===== src/rtl/axi_rw_arbiter_n.sv =====
// axi_rw_arbiter_n: N-channel round-robin arbiter onto a single read/write bus.
// One transaction is in flight at a time: grant -> address phase -> wait for
// the response. Optional watchdog on the wait states is enabled by defining
// ARB_TIMEOUT_EN; without it err is tied low and the wait is unbounded.

// Per-channel return path: only the granted channel sees readies/responses.
module axi_rw_arbiter_n_lane (
    input  logic i_sel,
    input  logic i_rd_addr,
    input  logic i_wr_addr,
    input  logic i_rd_wait,
    input  logic i_wr_wait,
    input  logic i_d_read_addr_ready,
    input  logic i_d_write_addr_ready,
    input  logic i_d_read_data_valid,
    input  logic i_d_write_resp_valid,
    output logic o_read_addr_ready,
    output logic o_write_addr_ready,
    output logic o_read_data_valid,
    output logic o_write_resp_valid
);
    assign o_read_addr_ready  = i_sel & i_rd_addr & i_d_read_addr_ready;
    assign o_write_addr_ready = i_sel & i_wr_addr & i_d_write_addr_ready;
    assign o_read_data_valid  = i_sel & i_rd_wait & i_d_read_data_valid;
    assign o_write_resp_valid = i_sel & i_wr_wait & i_d_write_resp_valid;
endmodule

module axi_rw_arbiter_n #(
    parameter int NUM_CH     = 2,
    parameter int WIDTH      = 32,
    parameter int TIMEOUT    = 255,
    parameter int ADDR_WIDTH = 32,
    localparam int WORD_SIZE = WIDTH / 8
) (
    input  logic                                 clk,
    input  logic                                 rst,
    input  logic [NUM_CH-1:0][ADDR_WIDTH-1:0]    i_c_read_addr,
    input  logic [NUM_CH-1:0][ADDR_WIDTH-1:0]    i_c_write_addr,
    input  logic [NUM_CH-1:0]                    i_c_read_addr_valid,
    input  logic [NUM_CH-1:0]                    i_c_write_addr_valid,
    input  logic [NUM_CH-1:0][WIDTH-1:0]         i_c_write_data,
    input  logic [NUM_CH-1:0][WORD_SIZE-1:0]     i_c_strobe,
    input  logic [NUM_CH-1:0][1:0]               i_c_size,
    input  logic [NUM_CH-1:0]                    i_c_lu,
    output logic [NUM_CH-1:0]                    o_c_read_addr_ready,
    output logic [NUM_CH-1:0]                    o_c_write_addr_ready,
    output logic [NUM_CH-1:0]                    o_c_read_data_valid,
    output logic [NUM_CH-1:0]                    o_c_write_resp_valid,
    output logic [WIDTH-1:0]                     o_c_read_data,
    output logic [ADDR_WIDTH-1:0]                o_d_read_addr,
    output logic                                 o_d_read_addr_valid,
    input  logic                                 i_d_read_addr_ready,
    input  logic [WIDTH-1:0]                     i_d_read_data,
    input  logic                                 i_d_read_data_valid,
    output logic [ADDR_WIDTH-1:0]                o_d_write_addr,
    output logic                                 o_d_write_addr_valid,
    input  logic                                 i_d_write_addr_ready,
    output logic [WIDTH-1:0]                     o_d_write_data,
    output logic [WORD_SIZE-1:0]                 o_d_strobe,
    output logic [1:0]                           o_d_size,
    output logic                                 o_d_lu,
    input  logic                                 i_d_write_resp_valid,
    output logic [NUM_CH-1:0]                    o_err
);
    localparam int GW = (NUM_CH > 1) ? $clog2(NUM_CH) : 1;

    typedef enum logic [2:0] {IDLE, RD_ADDR, RD_WAIT, WR_ADDR, WR_WAIT} state_t;

    state_t        r_state, w_next;
    logic [GW-1:0] r_grant, r_ptr, w_sel, w_grant_inc;
    logic          w_found, w_rsp_done, w_timeout, w_wd_hit;
    logic          w_rd_addr, w_wr_addr, w_rd_wait, w_wr_wait;
    logic [NUM_CH-1:0] w_req;

    assign w_req       = i_c_read_addr_valid | i_c_write_addr_valid;
    assign w_rd_addr   = (r_state == RD_ADDR);
    assign w_wr_addr   = (r_state == WR_ADDR);
    assign w_rd_wait   = (r_state == RD_WAIT);
    assign w_wr_wait   = (r_state == WR_WAIT);
    assign w_grant_inc = (r_grant == GW'(NUM_CH - 1)) ? '0 : r_grant + GW'(1);

    // Round-robin search: first requester at or after ptr, wrapping.
    always_comb begin
        w_found = 1'b0;
        w_sel   = '0;
        for (int k = 0; k < NUM_CH; k++) begin
            if (!w_found && w_req[(int'(r_ptr) + k) % NUM_CH]) begin
                w_found = 1'b1;
                w_sel   = GW'((int'(r_ptr) + k) % NUM_CH);
            end
        end
    end

    // Next-state: reads win when the chosen channel asks for both.
    always_comb begin
        w_next     = r_state;
        w_rsp_done = 1'b0;
        w_timeout  = 1'b0;
        case (r_state)
            IDLE:    if (w_found) w_next = i_c_read_addr_valid[w_sel] ? RD_ADDR : WR_ADDR;
            RD_ADDR: if (!i_c_read_addr_valid[r_grant]) w_next = IDLE;
                     else if (i_d_read_addr_ready)      w_next = RD_WAIT;
            WR_ADDR: if (!i_c_write_addr_valid[r_grant]) w_next = IDLE;
                     else if (i_d_write_addr_ready)      w_next = WR_WAIT;
            RD_WAIT: if (i_d_read_data_valid) begin
                         w_next = IDLE; w_rsp_done = 1'b1;
                     end else if (w_wd_hit) begin
                         w_next = IDLE; w_timeout = 1'b1;
                     end
            WR_WAIT: if (i_d_write_resp_valid) begin
                         w_next = IDLE; w_rsp_done = 1'b1;
                     end else if (w_wd_hit) begin
                         w_next = IDLE; w_timeout = 1'b1;
                     end
            default: w_next = IDLE;
        endcase
    end

    // State, grant and fairness pointer; an abandoned request leaves ptr alone.
    always_ff @(posedge clk or posedge rst) begin
        if (rst) begin
            r_state <= IDLE;
            r_grant <= '0;
            r_ptr   <= '0;
        end else begin
            r_state <= w_next;
            if (r_state == IDLE && w_found) r_grant <= w_sel;
            if (w_rsp_done || w_timeout)    r_ptr   <= w_grant_inc;
        end
    end

    // Device-side mux: only the granted channel's fields, only in its address phase.
    always_comb begin
        o_d_read_addr        = '0;
        o_d_read_addr_valid  = 1'b0;
        o_d_write_addr       = '0;
        o_d_write_addr_valid = 1'b0;
        o_d_write_data       = '0;
        o_d_strobe           = '0;
        o_d_size             = '0;
        o_d_lu               = 1'b0;
        if (w_rd_addr) begin
            o_d_read_addr       = i_c_read_addr[r_grant];
            o_d_read_addr_valid = i_c_read_addr_valid[r_grant];
        end
        if (w_wr_addr) begin
            o_d_write_addr       = i_c_write_addr[r_grant];
            o_d_write_addr_valid = i_c_write_addr_valid[r_grant];
            o_d_write_data       = i_c_write_data[r_grant];
            o_d_strobe           = i_c_strobe[r_grant];
            o_d_size             = i_c_size[r_grant];
            o_d_lu               = i_c_lu[r_grant];
        end
    end

    assign o_c_read_data = i_d_read_data;

    for (genvar g = 0; g < NUM_CH; g++) begin : g_lane
        axi_rw_arbiter_n_lane u_lane (
            .i_sel                (r_grant == GW'(g)),
            .i_rd_addr            (w_rd_addr),
            .i_wr_addr            (w_wr_addr),
            .i_rd_wait            (w_rd_wait),
            .i_wr_wait            (w_wr_wait),
            .i_d_read_addr_ready  (i_d_read_addr_ready),
            .i_d_write_addr_ready (i_d_write_addr_ready),
            .i_d_read_data_valid  (i_d_read_data_valid),
            .i_d_write_resp_valid (i_d_write_resp_valid),
            .o_read_addr_ready    (o_c_read_addr_ready[g]),
            .o_write_addr_ready   (o_c_write_addr_ready[g]),
            .o_read_data_valid    (o_c_read_data_valid[g]),
            .o_write_resp_valid   (o_c_write_resp_valid[g])
        );
    end

`ifdef ARB_TIMEOUT_EN
    localparam int WDW = ($clog2(TIMEOUT + 1) > 8) ? $clog2(TIMEOUT + 1) : 8;
    logic [WDW-1:0] r_wdog;

    // Wait-cycle counter: zero on the first wait cycle, fires on the TIMEOUT-th.
    always_ff @(posedge clk or posedge rst) begin
        if (rst)                       r_wdog <= '0;
        else if (w_rd_wait || w_wr_wait) r_wdog <= r_wdog + WDW'(1);
        else                           r_wdog <= '0;
    end

    assign w_wd_hit = (r_wdog == WDW'(TIMEOUT - 1));

    // Error pulse lands on the channel that was waiting when the watchdog fired.
    always_comb begin
        o_err = '0;
        if (w_timeout) o_err[r_grant] = 1'b1;
    end
`else
    assign w_wd_hit = 1'b0;
    assign o_err    = '0;
`endif

endmodule


===== config.mk =====
export PLATFORM = ihp-sg13g2
export DESIGN_NAME = axi_rw_arbiter_n
export DESIGN_NICKNAME = d
export VERILOG_FILES = /design/src/rtl/axi_rw_arbiter_n.sv
export SDC_FILE = /design/constraint.sdc
export NUM_CORES = 1
export LEC_CHECK = 0
export BUFFER_PORTS_ARGS = -buffer_cell sg13g2_buf_1
export CAP_MARGIN = 30
export CORE_UTILIZATION = 30
export DETAILED_ROUTE_END_ITERATION = 8
export PLACE_DENSITY = 0.84
export RECOVER_POWER = 100
export SLEW_MARGIN = 0
export SYNTH_ARGS = -nofsm -noshare
export SYNTH_HDL_FRONTEND = slang
export SYNTH_HIERARCHICAL = 1
export SYNTH_SLANG_ARGS = --single-unit

===== constraint.sdc =====
create_clock -name clk -period 1.34 [get_ports clk]
set_clock_uncertainty 0.05 [all_clocks]
set_input_delay 0.268 -clock clk [delete_from_list [all_inputs] [get_ports clk]]
set_output_delay 0.268 -clock clk [all_outputs]
set_load 0.02 [all_outputs]

=== After elaboration in Yosys (flattened, before gate mapping) ===
Index checks and enable logic that the tools add are counted.

* Bits in registers: 5
* Logic and storage cells: 90

* Eq/ne operators: 9
* Bitwise gates (word level): 19
* Add/subtract/negate cells: 2
* Mux-type cells: 48
* Reductions and logical operators: 5
* Order comparisons: 4

{| class="wikitable"
|+ Operators with widths
! kind !! count
|-
| $mux 32 || 9
|-
| $mux 1 || 23
|-
| $mux 3 || 7
|-
| $and 1x1->1 || 16
|-
| $pmux 3 s5 || 1
|-
| $mux 4 || 3
|-
| $mux 2 || 4
|-
| $eq 3x2->1 const B || 2
|-
| $lt 1x2->1 const B || 3
|-
| $ne 2x2->1 const B || 3
|-
| $ne 3x3->1 const B || 2
|-
| $reduce_and 5->1 || 1
|-
| $eq 3x1->1 const B || 1
|-
| $eq 3x3->1 const B || 1
|-
| $logic_not 3->1 || 1
|-
| $lt 2x3->1 const B || 1
|-
| $add 1x1->1 const B || 2
|-
| $logic_and 1x1->1 || 2
|-
| $or 2x2->2 || 1
|-
| $pmux 1 s2 || 1
|-
| $and 1x1->1 const A || 1
|-
| $logic_not 1->1 || 1
|-
| $not 1->1 || 1
|}

=== Depth between registers and ports, before layout ===
Gate-level depths: netlist of run 1.

* Depth after elaboration: 12
* Depth in mapped cells: 7

=== By module ===
Netlist of run 1, hierarchy kept.

{| class="wikitable"
|+ By module, submodules not included
! module !! cells an instance !! times used !! seq. area each (sq um) !! area each (sq um)
|-
| axi_rw_arbiter_n || 428 || 1 || 244.9 || 3,665.1
|-
| axi_rw_arbiter_n_lane || 4 || 2 || 0.0 || 50.8
|}

=== Least setup slack after synthesis of run 1 ===
OpenSTA, ideal clock, no wires.

* Path type: register to output
* Start point: register r_grant
* End point: output port o_d_read_addr[0]
* Required time: 1.022 ns
* Arrival time: 0.936 ns
* Setup slack: 0.086 ns
* Cell stages (with the launch flop): 7
* Cell sequence: dfrbpq_1 buf_8 inv_1 buf_1 buf_1 a21oi_1 nor2_1

* Cells in the longest elaborated chain, start to end: 3

{| class="wikitable"
|+ RTL lines
! element !! line !! RTL
|-
| from (decl) || 70 || <nowiki>logic [GW-1:0] r_grant, r_ptr, w_sel, w_grant_inc;</nowiki>
|-
| from (signal assigned) || 127 || <nowiki>if (r_state == IDLE && w_found) r_grant <= w_sel;</nowiki>
|-
| $mux 32 (not written as such) (2 in a row) || 143 || <nowiki>o_d_read_addr = i_c_read_addr[r_grant];</nowiki>
|-
| $mux 32 || 142 || <nowiki>if (w_rd_addr) begin</nowiki>
|-
| to (decl) || 50 || <nowiki>output logic [ADDR_WIDTH-1:0] o_d_read_addr,</nowiki>
|}

No other way between the ends. The select of a mux whose other input is x is not followed.

=== Final worst setup path of run 1 ===
* Start point: register r_state[0]
* End point: output port o_d_size[1]

* Cells in the longest elaborated chain, start to end: 2

{| class="wikitable"
|+ RTL lines
! element !! line !! RTL
|-
| from (decl) || 69 || <nowiki>state_t r_state, w_next;</nowiki>
|-
| from (signal assigned) || 126 || <nowiki>r_state <= w_next;</nowiki>
|-
| $eq 3x2->1 || 77 || <nowiki>assign w_wr_addr = (r_state == WR_ADDR);</nowiki>
|-
| $mux 2 || 146 || <nowiki>if (w_wr_addr) begin</nowiki>
|-
| to (decl) || 60 || <nowiki>output logic [1:0] o_d_size,</nowiki>
|}

No other way between the ends.

==> results by group, run 1 <==
STA
  – Final period util: 98.8%
  – Max-fanout violation count: 0
  – Minimum clock period: 1.32 ns
  – RSZ-0062 raised after global routing: yes
  – Fmax: 0.755 GHz
  – Slew @ Worst Pin: 0.177 ns
  – Fin Hold WS: 0.302 ns
  – Max-slew headroom: 92.9%
  – Final setup fails: 0
  – Slew Viols, Final: 0
  – Fin. Hold Viols: 0

Status
  – Outcome: finished, final reports clean

Drt
  – Metal4 wire length: 1140 microns
  – Initial detailed-routing violation count: 275
  – Metal2 Routed Length: 9570 microns
  – Drt wl/cell: 24.9 microns
  – Via-to-Cell Ratio: 5.15
  – Total iterations of the first detailed-routing run: 4
  – Vias: 3,963
  – Routed WL: 19,200 microns
  – DR WL Metal3: 8470 microns
  – DRC: 0
  – Detail Route Antenna Nets: 0

Global route
  – Total global-route track usage: 10.8%
  – Initial antenna violation count: 0
  – Overflow after GRT: 0
  – Number of global-route vias before repair: 3,756
  – First-pass GRT wire length: 26,500 microns
  – Largest net degree at the start of global routing: 9

Final layout
  – Post-layout util: 54.9%
  – Total Nets Final: 1,019
  – Area grow syn2layout: 77.8%
  – Area of the multi-input gates: 2980 sq um
  – Register area: 250 sq um
  – Commonest non-fill, non-tap cell in the layout: buf_1
  – Antenna Cells: 0
  – Fillers: 772
  – Share of cells above drive strength 1: 17.1%
  – Final instance area: 6700 sq um
  – Most frequent cells in the layout: buf_1, nand2_1, a21oi_1

Setup path
  – Worst Path Required: 1.02 ns
  – CP delay by family, top: buffers and inverters
  – Crit-path max FO: 8
  – Critical path, cell by cell: nand3b_1 -> buf_4 -> buf_4 -> buf_4 -> a21oi_1 -> buf_2
  – WP buf/inv: 4
  – Setup Crit Path Kind: register to output port
  – Critical path endpoint category: output port
  – Arrival time worst endpoint: 1.01 ns
  – CP dominant cell by count: buf_4
  – Largest stage delay, worst path: 0.20 ns
  – CP startpoint kind: register
  – CP max-delay cell: dfrbpq_2

Pwr
  – P_sw: 0.00222 W
  – P_int: 0.00197 W
  – Total leakage power: 377 nW
  – Comb pwr share: 88.8%
  – Sequential share of power: 8.2%
  – Power Density: 626 nW/um^2
  – Sw frac: 52.9%
  – Clock power share: 3.1%
  – Worst VDD drop: 8180 uV

Die
  – Die Y: 147 microns
  – Top-Level Pins: 395
  – Core Footprint: 12,200 sq um
  – Tap Cells: 0
  – Initial Utilization: 30.9%
  – Die area: 21,600 sq um
  – Die X: 147 microns
  – Rows: 29

Placed design
  – HPWL Detailed: 16,600 microns
  – PortBufs: 328
  – Routability congestion estimate: 0.656
  – Post-DP Area: 6270 sq um

Synth
  – Xor/xnor cell area share of the yosys netlist: 0%
  – Post-Syn Instances: 436
  – Synth Warn #: 5
  – Register area share after synthesis: 6.50%
  – Register bit total from synthesis: 5
  – Largest family of logic cells by synthesized area: simple AND/OR/NAND/NOR gates
  – Mux cell area share after synthesis: 1.45%
  – Mean Syn Cell Area: 8.64 sq um
  – Netlist cell types: 22
  – Simple-gate area share of the yosys netlist: 49.4%
  – Post-synthesis compound-gate area fraction: 27.5%
  – Mapped Area: 3770 sq um

CTS
  – Clock latency on the worst-skew pair: 0.16 ns
  – CTS tree: done
  – CTS buffer count: 3
  – Post-CTS Hold Buffers: 0
  – Htree depth: 1
  – CTS sink count: 5
  – Clock transition at the registers of the reported paths: 0.03 ns
  – Root buffer cell: buf_4
  – Clock buffer depth: 2

Job
  – Max-cap violations: 0

Hold path
  – Hold Crit Class: register to register
[Yosys cell counts, drive strengths merged]
master / count / area (sq um)
a22oi: 1 / 10.8
inv: 9 / 50.8
tielo: 1 / 7.26
or3: 1 / 12.7
dfrbpq: 5 / 245
nand4: 1 / 10.9
and2: 33 / 299
nand2b: 5 / 45.4
a21oi: 107 / 971
nand3b: 3 / 38.1
nand3: 2 / 18.1
nor2: 35 / 254
buf: 68 / 512
and3: 8 / 102
o21ai: 6 / 54.4
nor2b: 3 / 27.2
mux2: 3 / 54.4
or2: 1 / 9.07
nand2: 144 / 1050
[power groups by stage]
stage                     registers, W  logic [W]  clock network [W]
after floorplan               0.000335    0.00199                  0
after global placement        0.000330    0.00324                  0
after detailed placement      0.000333    0.00329                  0
after CTS                     0.000342    0.00337           0.000131
after global routing          0.000346    0.00407           0.000138
final                         0.000342    0.00372           0.000130
[state kept, by name, indices dropped and copies added, names as in the netlist]
signal,count
r_grant,1
r_state,3
r_ptr,1
[layer usage]
metal	vias up	track usage [%]	part of all wire, %
Metal4	0	0.449	6.0
Metal5	-	0	0
Metal1	2042	-	-
Metal3	169	16.9	44
Metal2	1752	27.4	50
[layout make-up]
class	count	area share, %
Clock inverter	1	0.0813
Tie cell	2	0.217
Multi-Input combinational cell	353	44.5
Sequential cell	5	3.74
Timing Repair Buffer	397	50.0
Inverter	9	0.786
Clock buffer	3	0.650
[repair_timing]
action	4_1_cts	5_1_grt
gates resized for setup	26	91
setup buffers	0	7
pin swaps	1	3
endpoints found under the setup margin	96	105
endpoints found under the hold margin	0	0
[worst paths after layout]
kind / from / end / slack (ns) / depth (start not counted)
min in group asynchronous: rst / r_state[0]$_DFFE_PP0P_ / 0.36 / 2
max in group asynchronous: rst / r_state[1]$_DFFE_PP0P_ / 0.86 / 2
worst min register to register: r_ptr$_DFFE_PP0P_ / r_ptr$_DFFE_PP0P_ / 0.30 / 1
worst min-delay path: r_ptr$_DFFE_PP0P_ / r_ptr$_DFFE_PP0P_ / 0.30 / 1
worst max-delay path: r_state[0]$_DFFE_PP0P_ / o_d_size[1] / 0.02 / 6
worst max register to register: r_grant$_DFFE_PP0P_ / r_state[1]$_DFFE_PP0P_ / 0.12 / 7
[metrics by stage]
stage | instances | setup TNS [ns] | worst slack [ns] | total power [W]
finish | 770 | 0 | 0.0162 | 0.00420
global route | 770 | -1.27 | -0.0592 | 0.00455
global placement | 759 | 0 | 0.110 | 0.00357
floorplan | 437 | 0 | 0.0856 | 0.00233
detailed placement | 759 | 0 | 0.103 | 0.00362
CTS | 763 | -0.0280 | -0.0138 | 0.00385
[cell families after synthesis]
group,Yosys count
AOI/OAI and AO/OA,114
DFF,5
other,1
and+or+nand+nor,236
muxes,3
buffers and inverters,77
No activity file was read; power rests on OpenSTA's default activity.
==> run 2, diff against run 1 <==
==> constraint.sdc (replaced) <==
create_clock -name clk -period 1.34 [get_ports clk]
set_clock_uncertainty 0.05 [all_clocks]
set_input_delay 0.268 -clock clk [delete_from_list [all_inputs] [get_ports clk]]
set_output_delay 0.268 -clock clk [all_outputs]
set_load 0.005 [all_outputs]
==> results by group, run 2 (synthesis gave the netlist of run 1 again) <==
Die
  – Core Footprint: 12,200 sq um (unchanged)
  – Die Y: 147 microns (unchanged)
  – Die X: 147 microns (unchanged)
  – Top-Level Pins: 395 (unchanged)
  – Initial Utilization: 30.9% (unchanged)
  – Die area: 21,600 sq um (unchanged)
  – Rows: 29 (unchanged)
  – Tap Cells: 0 (unchanged)

STA
  – Setup TNS: -0.00133 ns (was 0 ns)
  – Final setup fails: 1 (was 0)
  – Fmax: 0.746 GHz (was 0.755 GHz)
  – Slew @ Worst Pin: 0.170 ns (was 0.177 ns)
  – Max-slew headroom: 93.2% (was 92.9%)
  – Fin Hold WS: 0.302 ns (about the same)
  – Fin. Hold Viols: 0 (unchanged)
  – Slew Viols, Final: 0 (unchanged)
  – Max-fanout violation count: 0 (unchanged)
  – Minimum clock period: 1.34 ns (was 1.32 ns)
  – Final period util: 100% (was 98.8%)
  – RSZ-0062 raised after global routing: yes (unchanged)
  – Setup WS post-layout: -0.00133 ns (was 0.0162 ns)

Global route
  – First-pass GRT wire length: 26,300 microns (was 26,500 microns)
  – Overflow after GRT: 0 (unchanged)
  – Largest net degree at the start of global routing: 9 (unchanged)
  – Number of global-route vias before repair: 3,739 (was 3,756)
  – Initial antenna violation count: 0 (unchanged)
  – Total global-route track usage: 10.7% (was 10.8%)

Setup path
  – Critical path depth: 7 (was 6)
  – Path depth of the worst reg2reg path: 7 (unchanged)
  – Arrival time worst endpoint: 1.02 ns (was 1.01 ns)
  – CP startpoint kind: register (unchanged)
  – Largest stage delay, worst path: 0.20 ns (about the same)
  – Critical path endpoint category: output port (unchanged)
  – CP delay by family, top: buffers and inverters (unchanged)
  – CP dominant cell by count: buf_4 (unchanged)
  – WP buf/inv: 5 (was 4)
  – CP max-delay cell: dfrbpq_2 (unchanged)
  – Critical path, cell by cell: nand3b_1 -> buf_4 -> buf_8 -> buf_4 -> buf_4 -> a21oi_1 -> buf_2 (was nand3b_1 -> buf_4 -> buf_4 -> buf_4 -> a21oi_1 -> buf_2)
  – Worst Path Required: 1.02 ns (about the same)
  – Setup Crit Path Kind: register to output port (unchanged)
  – Crit-path max FO: 8 (unchanged)

Final layout
  – Max reg flops: 3 (unchanged)
  – Regs by FF count: r_state (3), r_grant (1), r_ptr (1) (unchanged)
  – Most frequent cells in the layout: buf_1, nand2_1, a21oi_1 (unchanged)
  – Largest register by flop count: r_state (unchanged)
  – Commonest non-fill, non-tap cell in the layout: buf_1 (unchanged)
  – Final instance area: 6750 sq um (was 6700 sq um)
  – Area grow syn2layout: 79.3% (was 77.8%)
  – Share of cells above drive strength 1: 10.3% (was 17.1%)
  – Fillers: 802 (was 772)
  – Antenna Cells: 0 (unchanged)
  – Total Nets Final: 1,026 (was 1,019)

Pwr
  – Power Density: 560 nW/um^2 (was 626 nW/um^2)
  – Total leakage power: 369 nW (was 377 nW)
  – Worst VDD drop: 14,000 uV (was 8180 uV)
  – Tot Pwr: 0.00378 W (was 0.00420 W)

CTS
  – CTS tree: done (unchanged)
  – Root buffer cell: buf_4 (unchanged)
  – CTS buffer count: 3 (unchanged)
  – Clock latency on the worst-skew pair: 0.16 ns (about the same)
  – Clock buffer depth: 2 (unchanged)
  – Post-CTS Hold Buffers: 0 (unchanged)
  – CTS sink count: 5 (unchanged)
  – Htree depth: 1 (unchanged)
  – Clock transition at the registers of the reported paths: 0.03 ns (about the same)

Drt
  – Drt wl/cell: 24.0 microns (was 24.9 microns)
  – Detail Route Antenna Nets: 0 (unchanged)
  – DRC: 0 (unchanged)
  – Via-to-Cell Ratio: 4.97 (was 5.15)
  – Routed WL: 18,600 microns (was 19,200 microns)
  – Vias: 3,858 (was 3,963)
  – Total iterations of the first detailed-routing run: 4 (unchanged)
  – Initial detailed-routing violation count: 187 (was 275)

Hold path
  – Hold Crit Class: register to register (unchanged)
  – Worst Hold Path Cells: 1 (unchanged)

Placed design
  – HPWL Detailed: 16,400 microns (was 16,600 microns)
  – Post-DP Area: 6240 sq um (was 6270 sq um)
  – Routability congestion estimate: 0.629 (was 0.656)
  – Dpl ws: 0.0822 ns (was 0.103 ns)
  – PortBufs: 328 (unchanged)

Status
  – Failing checks: negative setup slack
  – Outcome: finished with violations (was finished, final reports clean)

Job
  – Max-cap violations: 0 (unchanged)
## run 2: cell types whose count changed in the layout (fill, tap and decap cells not counted)
| cell | before | now |
|---|---|---|
| dfrbpq_2 | 3 | 4 |
| buf_1 | 279 | 345 |
| nor2b_2 | 0 | 1 |
| buf_16 | 1 | 0 |
| a21oi_2 | 5 | 11 |
| dfrbpq_1 | 2 | 1 |
| nand2_1 | 143 | 144 |
| nand2_2 | 1 | 0 |
| buf_2 | 94 | 25 |
| buf_4 | 16 | 21 |
| nor2b_1 | 3 | 2 |
| buf_8 | 10 | 16 |
| a21oi_1 | 102 | 96 |
## run 2: final timing paths
kind	from	endpoint	slack [ns]
hold / removal	r_ptr$_DFFE_PP0P_	r_ptr$_DFFE_PP0P_	0.30
setup / recovery	r_state[2]$_DFFE_PP0P_	o_d_write_addr[22]	-0.001
setup reg to reg	r_grant$_DFFE_PP0P_	r_state[1]$_DFFE_PP0P_	0.11
hold reg to reg	r_ptr$_DFFE_PP0P_	r_ptr$_DFFE_PP0P_	0.30
min in group asynchronous	rst	r_grant$_DFFE_PP0P_	0.36
max in group asynchronous	rst	r_state[1]$_DFFE_PP0P_	0.86
## run 2: final cells by class
cell class	count	area, sq um	area share (%)
tie cells	2	14.5	0.215
clock buffers	3	43.5	0.645
flip-flops and latches	5	252	3.73
clock inverters	1	5.44	0.0806
repair buffers	404	3370	49.9
inverters	9	52.6	0.779
multi-input cells	353	3020	44.7
## run 2: repair_timing
action | 4_1_cts | 5_1_grt
setup endpoints to repair | 74 | 101
gates resized for setup | 22 | 64
setup buffers | 1 | 9
pin swaps | 1 | 1
## run 2: metal layers
layer	vias to the layer above	track usage, %	wire length (microns)
Metal1	2060	-	-
Metal2	1686	26.6	9660
Metal3	112	17.1	8430
Metal4	0	0.299	529
Metal5	-	0	0
## run 2: metrics by stage
stage	util, %	instances
6_report	55.3	777
5_1_grt	55.3	777
4_1_cts	52.2	768
3_5_place_dp	51.1	763
3_3_place_gp	51.1	763
2_1_floorplan	-	437
## run 2: power by group
part	switching (W)	internal [W]
registers	0.0000526	0.000305
clock network	0.0000466	0.0000838
logic	0.00171	0.00158
total	0.00181	0.00197
==> run 3, diff against run 2 <==
--- a/config.mk
+++ b/config.mk
@@ -8,8 +8,9 @@
 export BUFFER_PORTS_ARGS = -buffer_cell sg13g2_buf_1
 export CAP_MARGIN = 30
 export CORE_UTILIZATION = 30
+export CTS_CLUSTER_SIZE = 4
 export DETAILED_ROUTE_END_ITERATION = 8
-export PLACE_DENSITY = 0.84
+export PLACE_DENSITY = 0.79
 export RECOVER_POWER = 100
 export SLEW_MARGIN = 0
 export SYNTH_ARGS = -nofsm -noshare
==> results by group, run 3 (synthesis gave the netlist of run 1 again) <==
Global route
  – Largest net degree at the start of global routing: 9 (unchanged)
  – Initial antenna violation count: 0 (unchanged)
  – Overflow after GRT: 0 (unchanged)
  – First-pass GRT wire length: 26,200 microns (was 26,300 microns)
  – Number of global-route vias before repair: 3,618 (was 3,739)
  – Total global-route track usage: 10.8% (was 10.7%)

Placed design
  – Dpl ws: -0.0113 ns (was 0.0822 ns)
  – PortBufs: 328 (unchanged)
  – HPWL Detailed: 16,700 microns (was 16,400 microns)
  – Routability congestion estimate: 0.652 (was 0.629)

STA
  – Max-slew headroom: 93.5% (was 93.2%)
  – Slew Viols, Final: 0 (unchanged)
  – Minimum clock period: 1.33 ns (was 1.34 ns)
  – Final setup fails: 0 (was 1)
  – Fin Hold WS: 0.297 ns (was 0.302 ns)
  – Fmax: 0.751 GHz (was 0.746 GHz)
  – Setup WS post-layout: 0.00866 ns (was -0.00133 ns)
  – Slew @ Worst Pin: 0.163 ns (was 0.170 ns)
  – Final period util: 99.4% (was 100%)
  – Fin. Hold Viols: 0 (unchanged)
  – Max-fanout violation count: 0 (unchanged)
  – RSZ-0062 raised after global routing: yes (unchanged)
  – Setup TNS: 0 ns (was -0.00133 ns)

Die
  – Tap Cells: 0 (unchanged)
  – Initial Utilization: 30.9% (unchanged)
  – Die area: 21,600 sq um (unchanged)
  – Die Y: 147 microns (unchanged)
  – Core Footprint: 12,200 sq um (unchanged)
  – Rows: 29 (unchanged)
  – Die X: 147 microns (unchanged)
  – Top-Level Pins: 395 (unchanged)

Setup path
  – CP startpoint: r_state[2]$_DFFE_PP0P_ (unchanged)
  – Arrival time worst endpoint: 1.01 ns (was 1.02 ns)
  – CP max-delay cell: dfrbpq_2 (unchanged)
  – Worst R2R Start: r_grant$_DFFE_PP0P_ (unchanged)
  – Crit-path max FO: 7 (was 8)
  – Setup Crit Path Kind: register to output port (unchanged)
  – Worst Path Required: 1.02 ns (about the same)
  – Largest stage delay, worst path: 0.20 ns (about the same)
  – CP startpoint kind: register (unchanged)
  – Critical path, cell by cell: nand3b_1 -> buf_4 -> buf_4 -> buf_4 -> a21oi_1 -> buf_1 (was nand3b_1 -> buf_4 -> buf_8 -> buf_4 -> buf_4 -> a21oi_1 -> buf_2)
  – Critical path endpoint category: output port (unchanged)
  – CP dominant cell by count: buf_4 (unchanged)

Drt
  – Detail Route Antenna Nets: 0 (unchanged)
  – DRC: 0 (unchanged)
  – Routed WL: 18,800 microns (was 18,600 microns)
  – Vias: 3,817 (was 3,858)
  – Total iterations of the first detailed-routing run: 4 (unchanged)
  – Drt wl/cell: 24.4 microns (was 24.0 microns)
  – Initial detailed-routing violation count: 243 (was 187)
  – Via-to-Cell Ratio: 4.94 (was 4.97)

Pwr
  – Total leakage power: 369 nW (about the same)
  – Worst VDD drop: 14,900 uV (was 14,000 uV)
  – Power Density: 547 nW/um^2 (was 560 nW/um^2)
  – Tot Pwr: 0.00359 W (was 0.00378 W)

CTS
  – CTS buffer count: 3 (unchanged)
  – Htree depth: 1 (unchanged)
  – Root buffer cell: buf_4 (unchanged)
  – Clock latency on the worst-skew pair: 0.16 ns (about the same)
  – CTS tree: done (unchanged)
  – Clock buffer depth: 2 (unchanged)
  – CTS sink count: 5 (unchanged)
  – Clock transition at the registers of the reported paths: 0.03 ns (about the same)

Final layout
  – Total Nets Final: 1,021 (was 1,026)
  – Largest register by flop count: r_state (unchanged)
  – Regs by FF count: r_state (3), r_grant (1), r_ptr (1) (unchanged)
  – Post-layout util: 53.8% (was 55.3%)
  – Share of cells above drive strength 1: 9.46% (was 10.3%)
  – Antenna Cells: 0 (unchanged)
  – Commonest non-fill, non-tap cell in the layout: buf_1 (unchanged)
  – Max reg flops: 3 (unchanged)
  – Most frequent cells in the layout: buf_1, nand2_1, a21oi_1 (unchanged)
  – Area grow syn2layout: 74.5% (was 79.3%)

Status
  – Outcome: finished, final reports clean (was finished with violations)

Job
  – Max-cap violations: 0 (unchanged)

Hold path
  – Hold Crit Class: register to register (unchanged)
  – HP Start: r_ptr$_DFFE_PP0P_ (unchanged)
run 3: final cells by class:
class,instances,area [sq um]
clock buffer,3,43.5
fill,832,5630
timing repair buffer,399,3190
inverter,9,56.2
sequential,5,250
tie,2,14.5
multi-input combinational,353,3010
clock inverter,1,5.44
run 3: per-layer routing:
metal	routed length (microns)	share of wire [%]	GRT usage (%)	up-vias
Metal1	-	-	-	2045
Metal2	9810	52	26.5	1664
Metal3	8490	45	17.4	108
Metal4	538	2.9	0.320	0
Metal5	0	0	0	-
run 3: what timing repair did:
item / CTS / global route
pin swaps: 0 / 2
setup buffers: 1 / 10
cloned: 0 / 0
setup endpoints to repair: 101 / 92
hold buffers: 0 / 0
gates resized for setup: 19 / 48
run 3: metrics by stage:
step           instance area (sq um)  instances
2_1_floorplan                   3770        437
5_1_grt                         6570        772
4_1_cts                         6290        762
6_report                        6570        772
3_5_place_dp                    6190        757
3_3_place_gp                    6170        755
run 3: final timing paths:
| path | end | slack (ns) | cells past startpoint |
|---|---|---|---|
| max | o_d_strobe[2] | 0.009 | 6 |
| min | r_ptr$_DFFE_PP0P_ | 0.30 | 1 |
| max reg2reg | r_state[1]$_DFFE_PP0P_ | 0.08 | 7 |
| min reg2reg | r_ptr$_DFFE_PP0P_ | 0.30 | 1 |
| max in group asynchronous | r_state[0]$_DFFE_PP0P_ | 0.86 | 2 |
| min in group asynchronous | r_state[2]$_DFFE_PP0P_ | 0.36 | 2 |
run 3: critical path: cells and delay by family, from the launching register on:
kind | cells | cell delay (ns)
flops | 1 | 0.20
compound gates | 1 | 0.10
simple gates | 1 | 0.13
buf+inv | 4 | 0.42
run 3: power by group:
group	switching [W]	internal, W
Combinational	0.00169	0.00141
Sequential	0.0000513	0.000302
Clock	0.0000467	0.0000838
Total	0.00179	0.00180
